<file path="src/rtl/arith_pkg.sv">
// Shared arithmetic definitions: serial-subtractor state encoding, default width
// and a sign-extension helper.
package arith_pkg;

    typedef enum logic [1:0] {
        IDLE  = 2'd0,
        SHIFT = 2'd1,
        DONE  = 2'd2
    } sub_state_t;

    localparam int unsigned ARITH_W = 8;
    localparam int unsigned SEXT_W  = 64;

    // Sign-extend the low w bits of x across the whole word; callers truncate
    // to w+1 bits to get a one-bit sign extension.
    function automatic logic [SEXT_W-1:0] sext(input logic [SEXT_W-1:0] x,
                                               input int unsigned       w);
        int unsigned sh;
        sh = SEXT_W - w;
        return $unsigned($signed(x << sh) >>> sh);
    endfunction

endpackage

</file>
<file path="src/rtl/serial_fa_cell.sv">
// One-bit full adder with its carry flop; the carry presets to 1 so that
// adding the inverted subtrahend forms a two's-complement subtraction.
module serial_fa_cell (
    input  logic clk,
    input  logic rst_n,
    input  logic load,
    input  logic en,
    input  logic a,
    input  logic b,
    output logic s_c
);

    logic carry;
    logic cout_c;

    assign s_c    = a ^ b ^ carry;
    assign cout_c = (a & b) | (a & carry) | (b & carry);

    always_ff @(posedge clk) begin
        if (!rst_n) begin
            carry <= 1'b1;
        end else if (load) begin
            carry <= 1'b1;
        end else if (en) begin
            carry <= cout_c;
        end
    end

endmodule

</file>
<file path="src/rtl/sub_signed_serial.sv">
// Bit-serial signed subtractor: o = a - b at WIDTH+1 bits, one result bit per
// clock, with valid/ready handshakes on both sides.
module sub_signed_serial
    import arith_pkg::*;
#(
    parameter int unsigned WIDTH = ARITH_W
) (
    input  logic             clk,
    input  logic             rst_n,
    input  logic             in_valid,
    output logic             in_ready,
    input  logic [WIDTH-1:0] a,
    input  logic [WIDTH-1:0] b,
    output logic             out_valid,
    input  logic             out_ready,
    output logic [WIDTH:0]   o
);

    localparam int unsigned RW = WIDTH + 1;
    localparam int unsigned CW = $clog2(WIDTH + 1);

    sub_state_t    state;
    sub_state_t    state_next;
    logic          load;
    logic          step;
    logic          sum_c;
    logic [RW-1:0] a_sr;
    logic [RW-1:0] nb_sr;
    logic [CW-1:0] cnt;

    assign in_ready = rst_n & (state == IDLE);

    // State register
    always_ff @(posedge clk) begin
        if (!rst_n) begin
            state <= IDLE;
        end else begin
            state <= state_next;
        end
    end

    // Next-state and datapath strobes
    always_comb begin
        state_next = state;
        load       = 1'b0;
        step       = 1'b0;
        case (state)
            IDLE: begin
                if (in_valid) begin
                    load       = 1'b1;
                    state_next = SHIFT;
                end
            end
            SHIFT: begin
                step = 1'b1;
                if (cnt == CW'(WIDTH)) begin
                    state_next = DONE;
                end
            end
            DONE: begin
                if (out_ready) begin
                    state_next = IDLE;
                end
            end
            default: state_next = IDLE;
        endcase
    end

    serial_fa_cell u_fa (
        .clk   (clk),
        .rst_n (rst_n),
        .load  (load),
        .en    (step),
        .a     (a_sr[0]),
        .b     (nb_sr[0]),
        .s_c   (sum_c)
    );

    // Operand/result shift registers; sum bits enter at the MSB and walk down
    always_ff @(posedge clk) begin
        if (!rst_n) begin
            a_sr      <= '0;
            nb_sr     <= '0;
            o         <= '0;
            cnt       <= '0;
            out_valid <= 1'b0;
        end else begin
            out_valid <= (state_next == DONE);
            if (load) begin
                a_sr  <= RW'(sext(SEXT_W'(a), WIDTH));
                nb_sr <= ~RW'(sext(SEXT_W'(b), WIDTH));
                cnt   <= '0;
            end else if (step) begin
                a_sr  <= {1'b0, a_sr[RW-1:1]};
                nb_sr <= {1'b0, nb_sr[RW-1:1]};
                o     <= {sum_c, o[RW-1:1]};
                cnt   <= cnt + CW'(1);
            end
        end
    end

endmodule

</file>
<file path="config.mk">
export PLATFORM = asap7
export DESIGN_NAME = sub_signed_serial
export DESIGN_NICKNAME = d
export VERILOG_FILES = /design/src/rtl/arith_pkg.sv /design/src/rtl/serial_fa_cell.sv /design/src/rtl/sub_signed_serial.sv
export SDC_FILE = /design/constraint.sdc
export NUM_CORES = 1
export LEC_CHECK = 0
export ABC_AREA = 1
export BUFFER_PORTS_ARGS = -buffer_cell BUFx2_ASAP7_75t_R
export CORE_ASPECT_RATIO = 1.5
export CORE_MARGIN = 1
export CORE_UTILIZATION = 50
export CORNER = TC
export DETAILED_ROUTE_END_ITERATION = 8
export HOLD_SLACK_MARGIN = 6.0
export MAX_ROUTING_LAYER = M5
export PLACE_DENSITY = 0.72
export SYNTH_ARGS = -nofsm -noshare
export SYNTH_HDL_FRONTEND = slang
export SYNTH_HIERARCHICAL = 1
export SYNTH_MINIMUM_KEEP_SIZE = 0
export SYNTH_SLANG_ARGS = --single-unit
export TNS_END_PERCENT = 50
</file>
<file path="constraint.sdc">
# times in ps, capacitances in fF
create_clock -name clk -period 370 [get_ports clk]
set_input_delay 18.5 -clock clk [delete_from_list [all_inputs] [get_ports clk]]
set_output_delay 18.5 -clock clk [all_outputs]
set_load 5 [all_outputs]
</file>
======== Word-level counts from Yosys, hierarchy flattened ========
Index checks and enable logic that the tools add are counted.
cells by class
  bitwise logic cells ..................... 11
  multiplexer cells ....................... 11
  add/sub/neg operators ................... 1
  equal/unequal tests ..................... 4
  reduce and logical (&&, ||, !) cells .... 4
operators by type and width
  cell                                                                    count
  9-bit two-way mux                                                       4
  9-bit inverter                                                          1
  2-bit two-way mux                                                       3
  2-bit one-hot mux with 3 select lines                                   1
  4-bit by 1-bit adder with 4-bit output (second input constant)          1
  1-bit AND                                                               4
  2-bit equality test (second input constant)                             2
  4-bit equality test (second input constant)                             1
  1-bit two-way mux                                                       3
  2-bit by 1-bit equality test with 1-bit output (second input constant)  1
  2-bit zero test                                                         1
  1-bit inverter                                                          2
  1-bit bitwise OR                                                        2
  2-bit AND reduction                                                     1
  2-bit nonzero test                                                      1
  2-bit OR reduction                                                      1
  1-bit XOR                                                               2
storage, ports and cells
  logic and storage cells ................. 38
  register bits after elaboration ......... 35
  input port bits ......................... 20

======== Logic depth before layout (Yosys ltp) ========
Gate-level depths: netlist of the first run.
  word-level depth ........................ 4
  gate-level depth with buffers ........... 7

======== Cells and area by module ========
The synthesis of the first run kept the hierarchy.
modules (own cells, without submodules)
  module             sequential area each (µm²)  instances  cells each  area each (µm²)
  sub_signed_serial  9.623                       1          222         27.425
  serial_fa_cell     0.292                       1          10          1.327

======== Least setup slack after synthesis of the first run ========
OpenSTA, ideal clock, no wires.
  path type ............................... register -> register
  from .................................... register state[0]
  to ...................................... register a_sr[0]
  buffers on the path ..................... 2
  stages on the path, launching flop included .. 8
  arrival ................................. 207.2 ps
  data required time ...................... 348.6 ps
  setup slack ............................. 141.4 ps
  cell sequence ........................... DFFHQNx1 > INVx4 > OA21x2 > BUFx6f > INVx5 > BUFx6f > NAND2x1 > AOI21x1
on the way
  longest elaborated chain between the ends .. 3
  elaborated cells on any way between the ends .. 6
  those cells by class .................... eq/ne: 1; mux: 3; reduce/logical: 2
RTL lines
  what                                                                                      line                     RTL
  start, declared                                                                           sub_signed_serial.sv:22  sub_state_t state;
  start signal, assigned                                                                    sub_signed_serial.sv:38  state <= state_next;
  2-bit by 1-bit equality test with 1-bit output / 2-bit zero test (equally long branches)  sub_signed_serial.sv:47  case (state)
  1-bit two-way mux                                                                         sub_signed_serial.sv:47
  2-bit nonzero test (no source line) / 9-bit two-way mux (equally long branches)           n/a
  end signal, assigned                                                                      sub_signed_serial.sv:90  a_sr <= RW'(sext(SEXT_W'(a), WIDTH));
  end signal, assigned                                                                      sub_signed_serial.sv:94  a_sr <= {1'b0, a_sr[RW-1:1]};
  end, declared                                                                             sub_signed_serial.sv:27  logic [RW-1:0] a_sr;
Several ways; a longest one is shown, not always the timed one.
A chain may end at the register's enable or synchronous reset.

======== Worst setup path in the final report of the first run ========
  from .................................... register state[0]
  to ...................................... register cnt[2]
on the way
  longest elaborated chain between the ends .. 3
  elaborated cells on any way between the ends .. 5
  those cells by class .................... eq/ne: 1; mux: 2; reduce/logical: 2
RTL lines
  what                                 line                     RTL
  2-bit zero test                      sub_signed_serial.sv:47
  1-bit two-way mux                    sub_signed_serial.sv:47
  2-bit OR reduction (no source line)  n/a
  end signal, assigned                 sub_signed_serial.sv:97  cnt <= cnt + CW'(1);
  end, declared                        sub_signed_serial.sv:29  logic [CW-1:0] cnt;
Several ways; a longest one is shown, not always the timed one.

==> metrics.yaml, run 1 <==
crit_path_end_kind: "flip-flop"
syn_to_final_growth_pct: 19.3
drive_gt1_share_pct: 32.3
cts-resized-gates: 0
final_util_pct: 60.7
start_kind: "flip-flop"
viasPerCell: 5.28
routedWlPerCell_um: 1.25
relSlewSlack_pct: 62.4
hold_path.class: "in2reg"
synth_nets: 253
overflow: 0
grt_max_degree: 19
path_clk_slew_ps: 34
drc: 0
fillCellCount: 334
yosysTopAreaCell: "DFFHQNx1"
start_util_pct: 50.9
synthesis.instances: 232
multi_input_comb_area_um2: 15.3
port_buffers: 30
powerDensity_mw_per_mm2: 7380
clock_sinks: 34
hold_depth: 5
htreeDepth: 2
r2r_end: "cnt[2]$_SDFFE_PP0P_"
first_iter_violations: 21
antenna_cells: 0
path_cells: "INVx4, NAND2x1, NOR2x1, NAND2x1, AND3x1"
slowest_stage: "DFFHQNx1"
yosysTopAreaCellShare_pct: 34.5
crit_top_cell: "NAND2x1"
period_minus_slack_ps: 284
synth.most_common_cell: "NAND2x1"
crit_family: "simple AND/OR/NAND/NOR gates"
dieArea_um2: 92.5
num_vias: 1863
cap_violations: 0
placed_area_um2: 31.9
fmax_mhz: 3520
async_flop_share_pct: 0
ir_drop_uv: 1950
path_class: "reg2reg"
tns_ps: 0
hp-start: "b[1]"
finalNonFillerCells: 353
crit_arrival_ps: 328
cts_tree: "built"
insertion_delay_ps: 53
dr.pass1.iters: 2
finalSetupViolations: 0
slowest_delay_ps: 89
r2r-start: "state[0]$_SDFF_PN0_"
finalMaxSlewViolations: 0
synth_area_leaders: "DFFHQNx1, NAND2x1, NAND3x1, AOI21x1, OA21x2"
r2r_cells: 5
r2r_slack_ps: 86
ys_ff_latch: 34
power.leakage_nw: 26.3
cts_buffers: 5
place_inst: 322
ys_seq_area_share_pct: 34.5
post-route-period-util_pct: 76.9
synth_area_um2: 28.8
clock-root-buffer: "BUFx2"
worst-slew-pin-transition_ps: 120
groute.usage.overall_pct: 8.34
placementRows: 34
die_w_um: 8.19
dpl.hpwl_um: 312
hold_path_end: "nb_sr[1]$_SDFFE_PN0P_"
worst-endpoint-required_ps: 414
critical_path.max_fanout: 15
ys_warn_count: 33
num_io_pins: 31
gp_congestion: 0.504
clock_skew_ps: 5.07
grt_pass1_vias: 1834
regArea_um2: 9.91
die_h_um: 11.3
synth_commonest_cells: "NAND2x1, INVx1, DFFHQNx1"
avgSynthCellArea_um2: 0.124
ant_nets: 0
synthFlopType: "DFFHQNx1"
hold_viol_final: 0
critPathBufInv: 1
fin_nets: 305
cts_buffer_depth: 2
wl_um: 440
rsz0062_at_grt: "false"
outcome: "finished, final reports clean"
power_mw: 0.253
final_cell_area_um2: 34.3
synth_cell_types: 25
grt_first_pass_wirelength_um: 759
coreArea_um2: 56.5
## where the power goes
group / switching [mW] / internal, mW
Sequential: 0.00320 / 0.117
Clock: 0.0370 / 0.0325
Combinational: 0.0384 / 0.0246
Total: 0.0786 / 0.175
## tightest hold or removal path, stage by stage
cell and delay, ps:
BUFx2 13, BUFx2 16, NAND2x1 8, NAND2x1 12, AOI21x1 9
## cell families (layout without fill, tap and decap cells)
kind of cell | after synthesis | in the layout | synth area share (%)
and+or+nand+nor | 91 | 91 | 33.4
buffers and inverters | 58 | 111 | 12.3
AOI/OAI and AO/OA | 48 | 48 | 19.1
DFF | 34 | 34 | 34.5
adders and majority gates | 1 | 1 | 0.710
## worst max path at each step
| stage | from | end | slack [ps] | depth (start not counted) |
|---|---|---|---|---|
| after global placement | state[0]$_SDFF_PN0_ | cnt[2]$_SDFFE_PP0P_ | 85 | 5 |
| after floorplan | state[0]$_SDFF_PN0_ | a_sr[0]$_SDFFE_PN0P_ | 141 | 7 |
| final | state[0]$_SDFF_PN0_ | cnt[2]$_SDFFE_PP0P_ | 86 | 5 |
| after global routing | state[0]$_SDFF_PN0_ | cnt[2]$_SDFFE_PP0P_ | 76 | 5 |
| after CTS | state[0]$_SDFF_PN0_ | cnt[2]$_SDFFE_PP0P_ | 84 | 5 |
| after detailed placement | state[0]$_SDFF_PN0_ | cnt[2]$_SDFFE_PP0P_ | 80 | 5 |
## placed cells by master, fill, tap and decap left out, types with 2 or more instances in the layout
master and n:
INVx4 2, NAND2x1 62, BUFx2 59, NOR2x2 2, NOR3x1 2, OAI21x1 7
BUFx3 3, AND3x1 2, AOI21x1 18, AOI22x1 2, INVx1 43, NOR2x1 5
NAND3x1 14, DFFHQNx1 34, OA21x2 19, AOI211x1 2
## through the flow
step           setup WS (ps)  hold WS (ps)
3_5_place_dp            80.0          44.5
6_report                85.6          6.09
4_1_cts                 83.6          6.24
3_3_place_gp            84.7          43.8
2_1_floorplan            141          24.8
5_1_grt                 76.2          6.15
## state kept, by name, indices dropped and copies added, names as in the netlist
name	count
a_sr	9
cnt	4
nb_sr	9
o	9
state	2
u_fa/carry	1
## area by class of cell
cell class,count,share of cell area [%]
sequential,34,28.9
multi-input combinational,140,44.6
clock buffer,8,2.21
timing repair buffer,56,12.0
inverter,47,6.46
tap,68,5.78
## per-layer routing
metal / vias to the layer above / track usage, % / routed length, um
M7: - / - / 0
M5: 0 / 2.62 / 16
M1: 811 / - / -
M4: 13 / 2.61 / 32
M2: 983 / 12.0 / 165
M3: 56 / 13.9 / 225
M6: 0 / - / 0
## timing repair
action,in CTS,in global routing
hold buffers,21,2
endpoints found under the hold margin,19,2
setup buffers,0,0
(Power assumes the default switching activity.)
==> inputs of run 2 (changes only) <==
--- a/config.mk
+++ b/config.mk
@@ -5,7 +5,7 @@
 export SDC_FILE = /design/constraint.sdc
 export NUM_CORES = 1
 export LEC_CHECK = 0
-export ABC_AREA = 1
+export ABC_AREA = 0
 export BUFFER_PORTS_ARGS = -buffer_cell BUFx2_ASAP7_75t_R
 export CORE_ASPECT_RATIO = 1.5
 export CORE_MARGIN = 1
@@ -14,7 +14,7 @@
 export DETAILED_ROUTE_END_ITERATION = 8
 export HOLD_SLACK_MARGIN = 6.0
 export MAX_ROUTING_LAYER = M5
-export PLACE_DENSITY = 0.72
+export PLACE_DENSITY = 0.74
 export SYNTH_ARGS = -nofsm -noshare
 export SYNTH_HDL_FRONTEND = slang
 export SYNTH_HIERARCHICAL = 1
==> constraint.sdc (replaced) <==
# times in ps, capacitances in fF
create_clock -name clk -period 280 [get_ports clk]
set_input_delay 14 -clock clk [delete_from_list [all_inputs] [get_ports clk]]
set_output_delay 14 -clock clk [all_outputs]
set_load 5 [all_outputs]
==> metrics.yaml, run 2 <==
outcome: "finished, final reports clean"
htreeDepth: 2
path_class: "reg2out"
gp_congestion: 0.507
grt.m3_usage_pct: 14.5
die_w_um: 7.58
period_minus_slack_ps: 241
overflow: 0
synthesis.instances: 182
start_kind: "flip-flop"
synth.most_common_cell: "DFFHQNx1"
num_io_pins: 31
ys_seq_area_share_pct: 42.4
groute.usage.overall_pct: 8.90
dr.pass1.iters: 2
ys_warn_count: 33
routedWlPerCell_um: 1.39
wl_m4_um: 30
worst-slew-pin-transition_ps: 101
placementRows: 30
largestRegisters: "a_sr x9, nb_sr x9, o x9"
crit_path_end_kind: "primary output"
grtUsagem4_pct: 2.66
first_iter_violations: 34
combPwrFrac_pct: 22.1
syn_to_final_growth_pct: 23.5
busiest_layer: "M3"
synth_nets: 203
ys_ff_latch: 34
avgSynthCellArea_um2: 0.128
m3_length_um: 214
worst-endpoint-required_ps: 266
final_common_cell: "BUFx2"
clock-root-buffer: "BUFx2"
swShare_pct: 28.2
tns_ps: 0
die_h_um: 10.4
fmax_mhz: 4150
drt-m2-wl_um: 149
synth_cell_types: 27
port_buffers: 30
p_switching_mw: 0.0928
powerDensity_mw_per_mm2: 11400
grt_max_degree: 27
synth_area_leaders: "DFFHQNx1, NAND2x1, AO32x1, OA211x2, AND2x2"
relSlewSlack_pct: 68.4
coreArea_um2: 44.6
hold_path.class: "in2reg"
path_clk_slew_ps: 34
post-route-period-util_pct: 86.0
dieArea_um2: 78.6
num_vias: 1708
synth_commonest_cells: "DFFHQNx1, NAND2x1, INVx1"
grt_util_m2_pct: 13.5
cts_tree: "built"
cts_setup_buffers: 0
hold_viol_final: 0
seqPwrFrac_pct: 50.3
clock_sinks: 34
internal-power_mw: 0.236
rsz0062_at_grt: "false"
cts_buffer_depth: 2
p_clk_share_pct: 27.6
finalSetupViolations: 0
async_flop_share_pct: 0
grt_first_pass_wirelength_um: 721
dpl.hpwl_um: 291
antenna_cells: 0
synthFlopType: "DFFHQNx1"
power.leakage_nw: 23.4
drc: 0
fin_nets: 254
viasPerCell: 5.81
dpl_worst_slack_ps: 47.6
finalWorstSetupSlack_ps: 39.2
yosysTopAreaCellShare_pct: 42.4
ant_nets: 0
finalMaxSlewViolations: 0
ir_drop_uv: 7390
cap_violations: 0
critical_path.max_fanout: 11
synth_area_um2: 23.4
yosysTopAreaCell: "DFFHQNx1"
drive_gt1_share_pct: 41.5
grt_pass1_vias: 1723
insertion_delay_ps: 52
start_util_pct: 52.4
cts_buffers: 5
final_cell_mix: "BUFx2, DFFHQNx1, NAND2x1, INVx1, AO32x1"
wl_um: 408
crit_arrival_ps: 227
clock_skew_ps: 5.42
[run 2: worst max-delay path: stages (launching register included)]
cell and delay, ps:
DFFHQNx1 81, BUFx3 38, AND3x1 27, BUFx2 28
[run 2: final timing paths]
kind	start	slack (ps)	depth (start not counted)	endpoint
worst max-delay path	state[1]$_SDFF_PN0_	39	3	in_ready
worst min-delay path	rst_n	9	2	state[0]$_SDFF_PN0_
worst max register to register	state[0]$_SDFF_PN0_	44	6	u_fa/carry$_SDFFE_PP1P_
worst min register to register	cnt[2]$_SDFFE_PP0P_	70	2	cnt[2]$_SDFFE_PP0P_
[run 2: repair_timing]
action                    4_1_cts  5_1_grt
gates resized for setup         0        0
hold buffers                   22        1
hold endpoints to repair       16        1
[run 2: power by group through the flow]
stage          Sequential (mW)  Clock [mW]  Combinational (mW)
4_1_cts                  0.165      0.0925              0.0728
6_report                 0.165      0.0907              0.0726
3_5_place_dp             0.172           0              0.0675
2_1_floorplan            0.171           0              0.0578
5_1_grt                  0.166      0.0954              0.0764
3_3_place_gp             0.171           0              0.0666
[run 2: layer usage]
layer  share of wire, %  up-vias
M7                    0        -
M6                    0        0
M5                  3.2        0
M4                  7.4       17
M3                   52       78
M2                   37      904
M1                    -      709
[run 2: through the flow]
| stage | power (mW) | cells | hold slack, ps | cell area [um^2] | util [%] |
|---|---|---|---|---|---|
| 2_1_floorplan | 0.229 | 182 | 26.2 | 23.4 | - |
| 3_3_place_gp | 0.238 | 263 | 42.8 | 26.4 | 59.2 |
| 3_5_place_dp | 0.239 | 263 | 43.5 | 26.4 | 59.2 |
| 4_1_cts | 0.331 | 293 | 6.29 | 28.8 | 64.5 |
| 5_1_grt | 0.338 | 294 | 7.73 | 28.9 | 64.7 |
| 6_report | 0.329 | 294 | 9.08 | 28.9 | 64.7 |
[run 2: logic make-up (layout without fill, tap and decap cells)]
family,Yosys count,in the layout,share of synthesized area (%)
flops,34,34,42.4
compound gates,42,42,19.4
xor+xnor,1,1,0.749
buf+inv,36,88,9.80
fa+ha+maj,1,1,0.874
simple gates,68,68,26.7
[run 2: layout make-up]
type                            count  area (um^2)
Fill cell                         243         15.8
Multi-Input combinational cell    112         11.2
Sequential cell                    34         9.91
Timing Repair Buffer               56         4.13
Tap cell                           60         1.75
Inverter                           24         1.15
Clock buffer                        8        0.758
==> inputs of run 3 (changes only) <==
--- a/config.mk
+++ b/config.mk
@@ -14,7 +14,7 @@
 export DETAILED_ROUTE_END_ITERATION = 8
 export HOLD_SLACK_MARGIN = 6.0
 export MAX_ROUTING_LAYER = M5
-export PLACE_DENSITY = 0.74
+export PLACE_DENSITY_LB_ADDON = 0.3
 export SYNTH_ARGS = -nofsm -noshare
 export SYNTH_HDL_FRONTEND = slang
 export SYNTH_HIERARCHICAL = 1
==> metrics.yaml, run 3 (synthesized netlist as in run 2, its figures left out) <==
rsz0062_at_grt: "false"
start_kind: "flip-flop"
ir_drop_uv: 4710
placed_area_um2: 26.4
worst-endpoint-required_ps: 266
r2r_cells: 5
largestRegisters: "a_sr x9, nb_sr x9, o x9"
hold_path.class: "in2reg"
crit_path_end_kind: "primary output"
grt_max_degree: 27
die_w_um: 7.58
clock_sinks: 34
powerDensity_mw_per_mm2: 10800
drc: 0
hp-start: "rst_n"
critical_path.max_fanout: 9
path_class: "reg2out"
place_inst: 263
crit_family: "flip-flops"
wl_um: 411
port_buffers: 30
fmax_mhz: 4020
hold_path_end: "nb_sr[8]$_SDFFE_PN0P_"
gp_congestion: 0.514
relSlewSlack_pct: 67.9
slowest_delay_ps: 90
cts_tree: "built"
overflow: 0
grt_pass1_vias: 1648
first_iter_violations: 22
start_util_pct: 52.4
tns_ps: 0
finalSetupViolations: 0
period_minus_slack_ps: 248
insertion_delay_ps: 51
groute.usage.overall_pct: 8.63
cts_buffers: 5
finalNonFillerCells: 292
cts_buffer_depth: 2
fin_nets: 253
crit_arrival_ps: 234
grt_first_pass_wirelength_um: 699
path_clk_slew_ps: 30
post-route-period-util_pct: 88.7
die_h_um: 10.4
syn_to_final_growth_pct: 22.2
r2r_end: "u_fa/carry$_SDFFE_PP1P_"
routedWlPerCell_um: 1.41
antenna_cells: 0
hold_depth: 2
hold_ws_ps: 6.31
viasPerCell: 5.84
htreeDepth: 2
clock-root-buffer: "BUFx2"
power.leakage_nw: 22.9
critPathBufInv: 2
slowest_stage: "DFFHQNx1"
finalMaxSlewViolations: 0
r2r-start: "state[1]$_SDFF_PN0_"
final_common_cell: "BUFx2"
worst-slew-pin-transition_ps: 103
placementRows: 30
dpl.hpwl_um: 291
clock_skew_ps: 4.40
cap_violations: 0
coreArea_um2: 44.6
outcome: "finished, final reports clean"
num_vias: 1704
dr.pass1.iters: 2
hold_viol_final: 0
final_cell_mix: "BUFx2, DFFHQNx1, NAND2x1, INVx1, AO32x1"
path_cells: "BUFx3, AND3x1, BUFx2"
num_io_pins: 31
final_cell_area_um2: 28.5
ant_nets: 0
drive_gt1_share_pct: 40.9
r2r_slack_ps: 41
dieArea_um2: 78.6
-- run 3: worst register-to-register path, delay by kind of cell, from the launching register on --
family | cells | stage delay [ps]
AOI/OAI and AO/OA | 1 | 25
buffers and inverters | 1 | 42
DFF | 1 | 87
and+or+nand+nor | 3 | 73
-- run 3: where the power goes --
group	leakage [nW]	switching [mW]	total (mW)	internal (mW)
Sequential	7.62	0.00713	0.165	0.158
Combinational	14.8	0.0377	0.0723	0.0346
Clock	0.477	0.0447	0.0699	0.0252
-- run 3: how the worst max path moves through the flow --
stage               depth (start not counted)                start                      end
floorplan                                   4  state[1]$_SDFF_PN0_      cnt[3]$_SDFFE_PP0P_
global placement                            4  state[1]$_SDFF_PN0_    nb_sr[0]$_SDFFE_PN0P_
detailed placement                          5  state[1]$_SDFF_PN0_  u_fa/carry$_SDFFE_PP1P_
CTS                                         3  state[1]$_SDFF_PN0_                 in_ready
global route                                3  state[1]$_SDFF_PN0_                 in_ready
finish                                      3  state[1]$_SDFF_PN0_                 in_ready
-- run 3: repair_timing --
item                                    in CTS  in global routing
endpoints found under the setup margin       0                  0
setup buffers                                0                  0
hold endpoints to repair                    16                  1
gates resized for setup                      0                  0
hold buffers                                21                  1
-- run 3: layout make-up --
type	instances	area (um^2)
inverter	24	1.15
clock buffer	7	0.510
fill	240	16.1
tap	60	1.75
multi-input combinational	112	11.2
sequential	34	9.91
timing repair buffer	55	4.05
-- run 3: per-stage QoR --
stage / power, mW / util (%) / setup slack [ps]
floorplan: 0.229 / - / 63.0
finish: 0.308 / 64.0 / 31.5
detailed placement: 0.239 / 59.2 / 40.9
global route: 0.315 / 64.0 / 25.2
global placement: 0.238 / 59.2 / 45.3
CTS: 0.309 / 63.8 / 31.1
-- run 3: layer usage --
metal / up-vias / routed length, um / GRT usage, %
M1: 707 / - / -
M2: 890 / 145 / 12.8
M3: 86 / 216 / 14.2
M4: 21 / 35 / 2.66
M5: 0 / 13 / 2.52
M6: 0 / 0 / -
M7: - / 0 / -
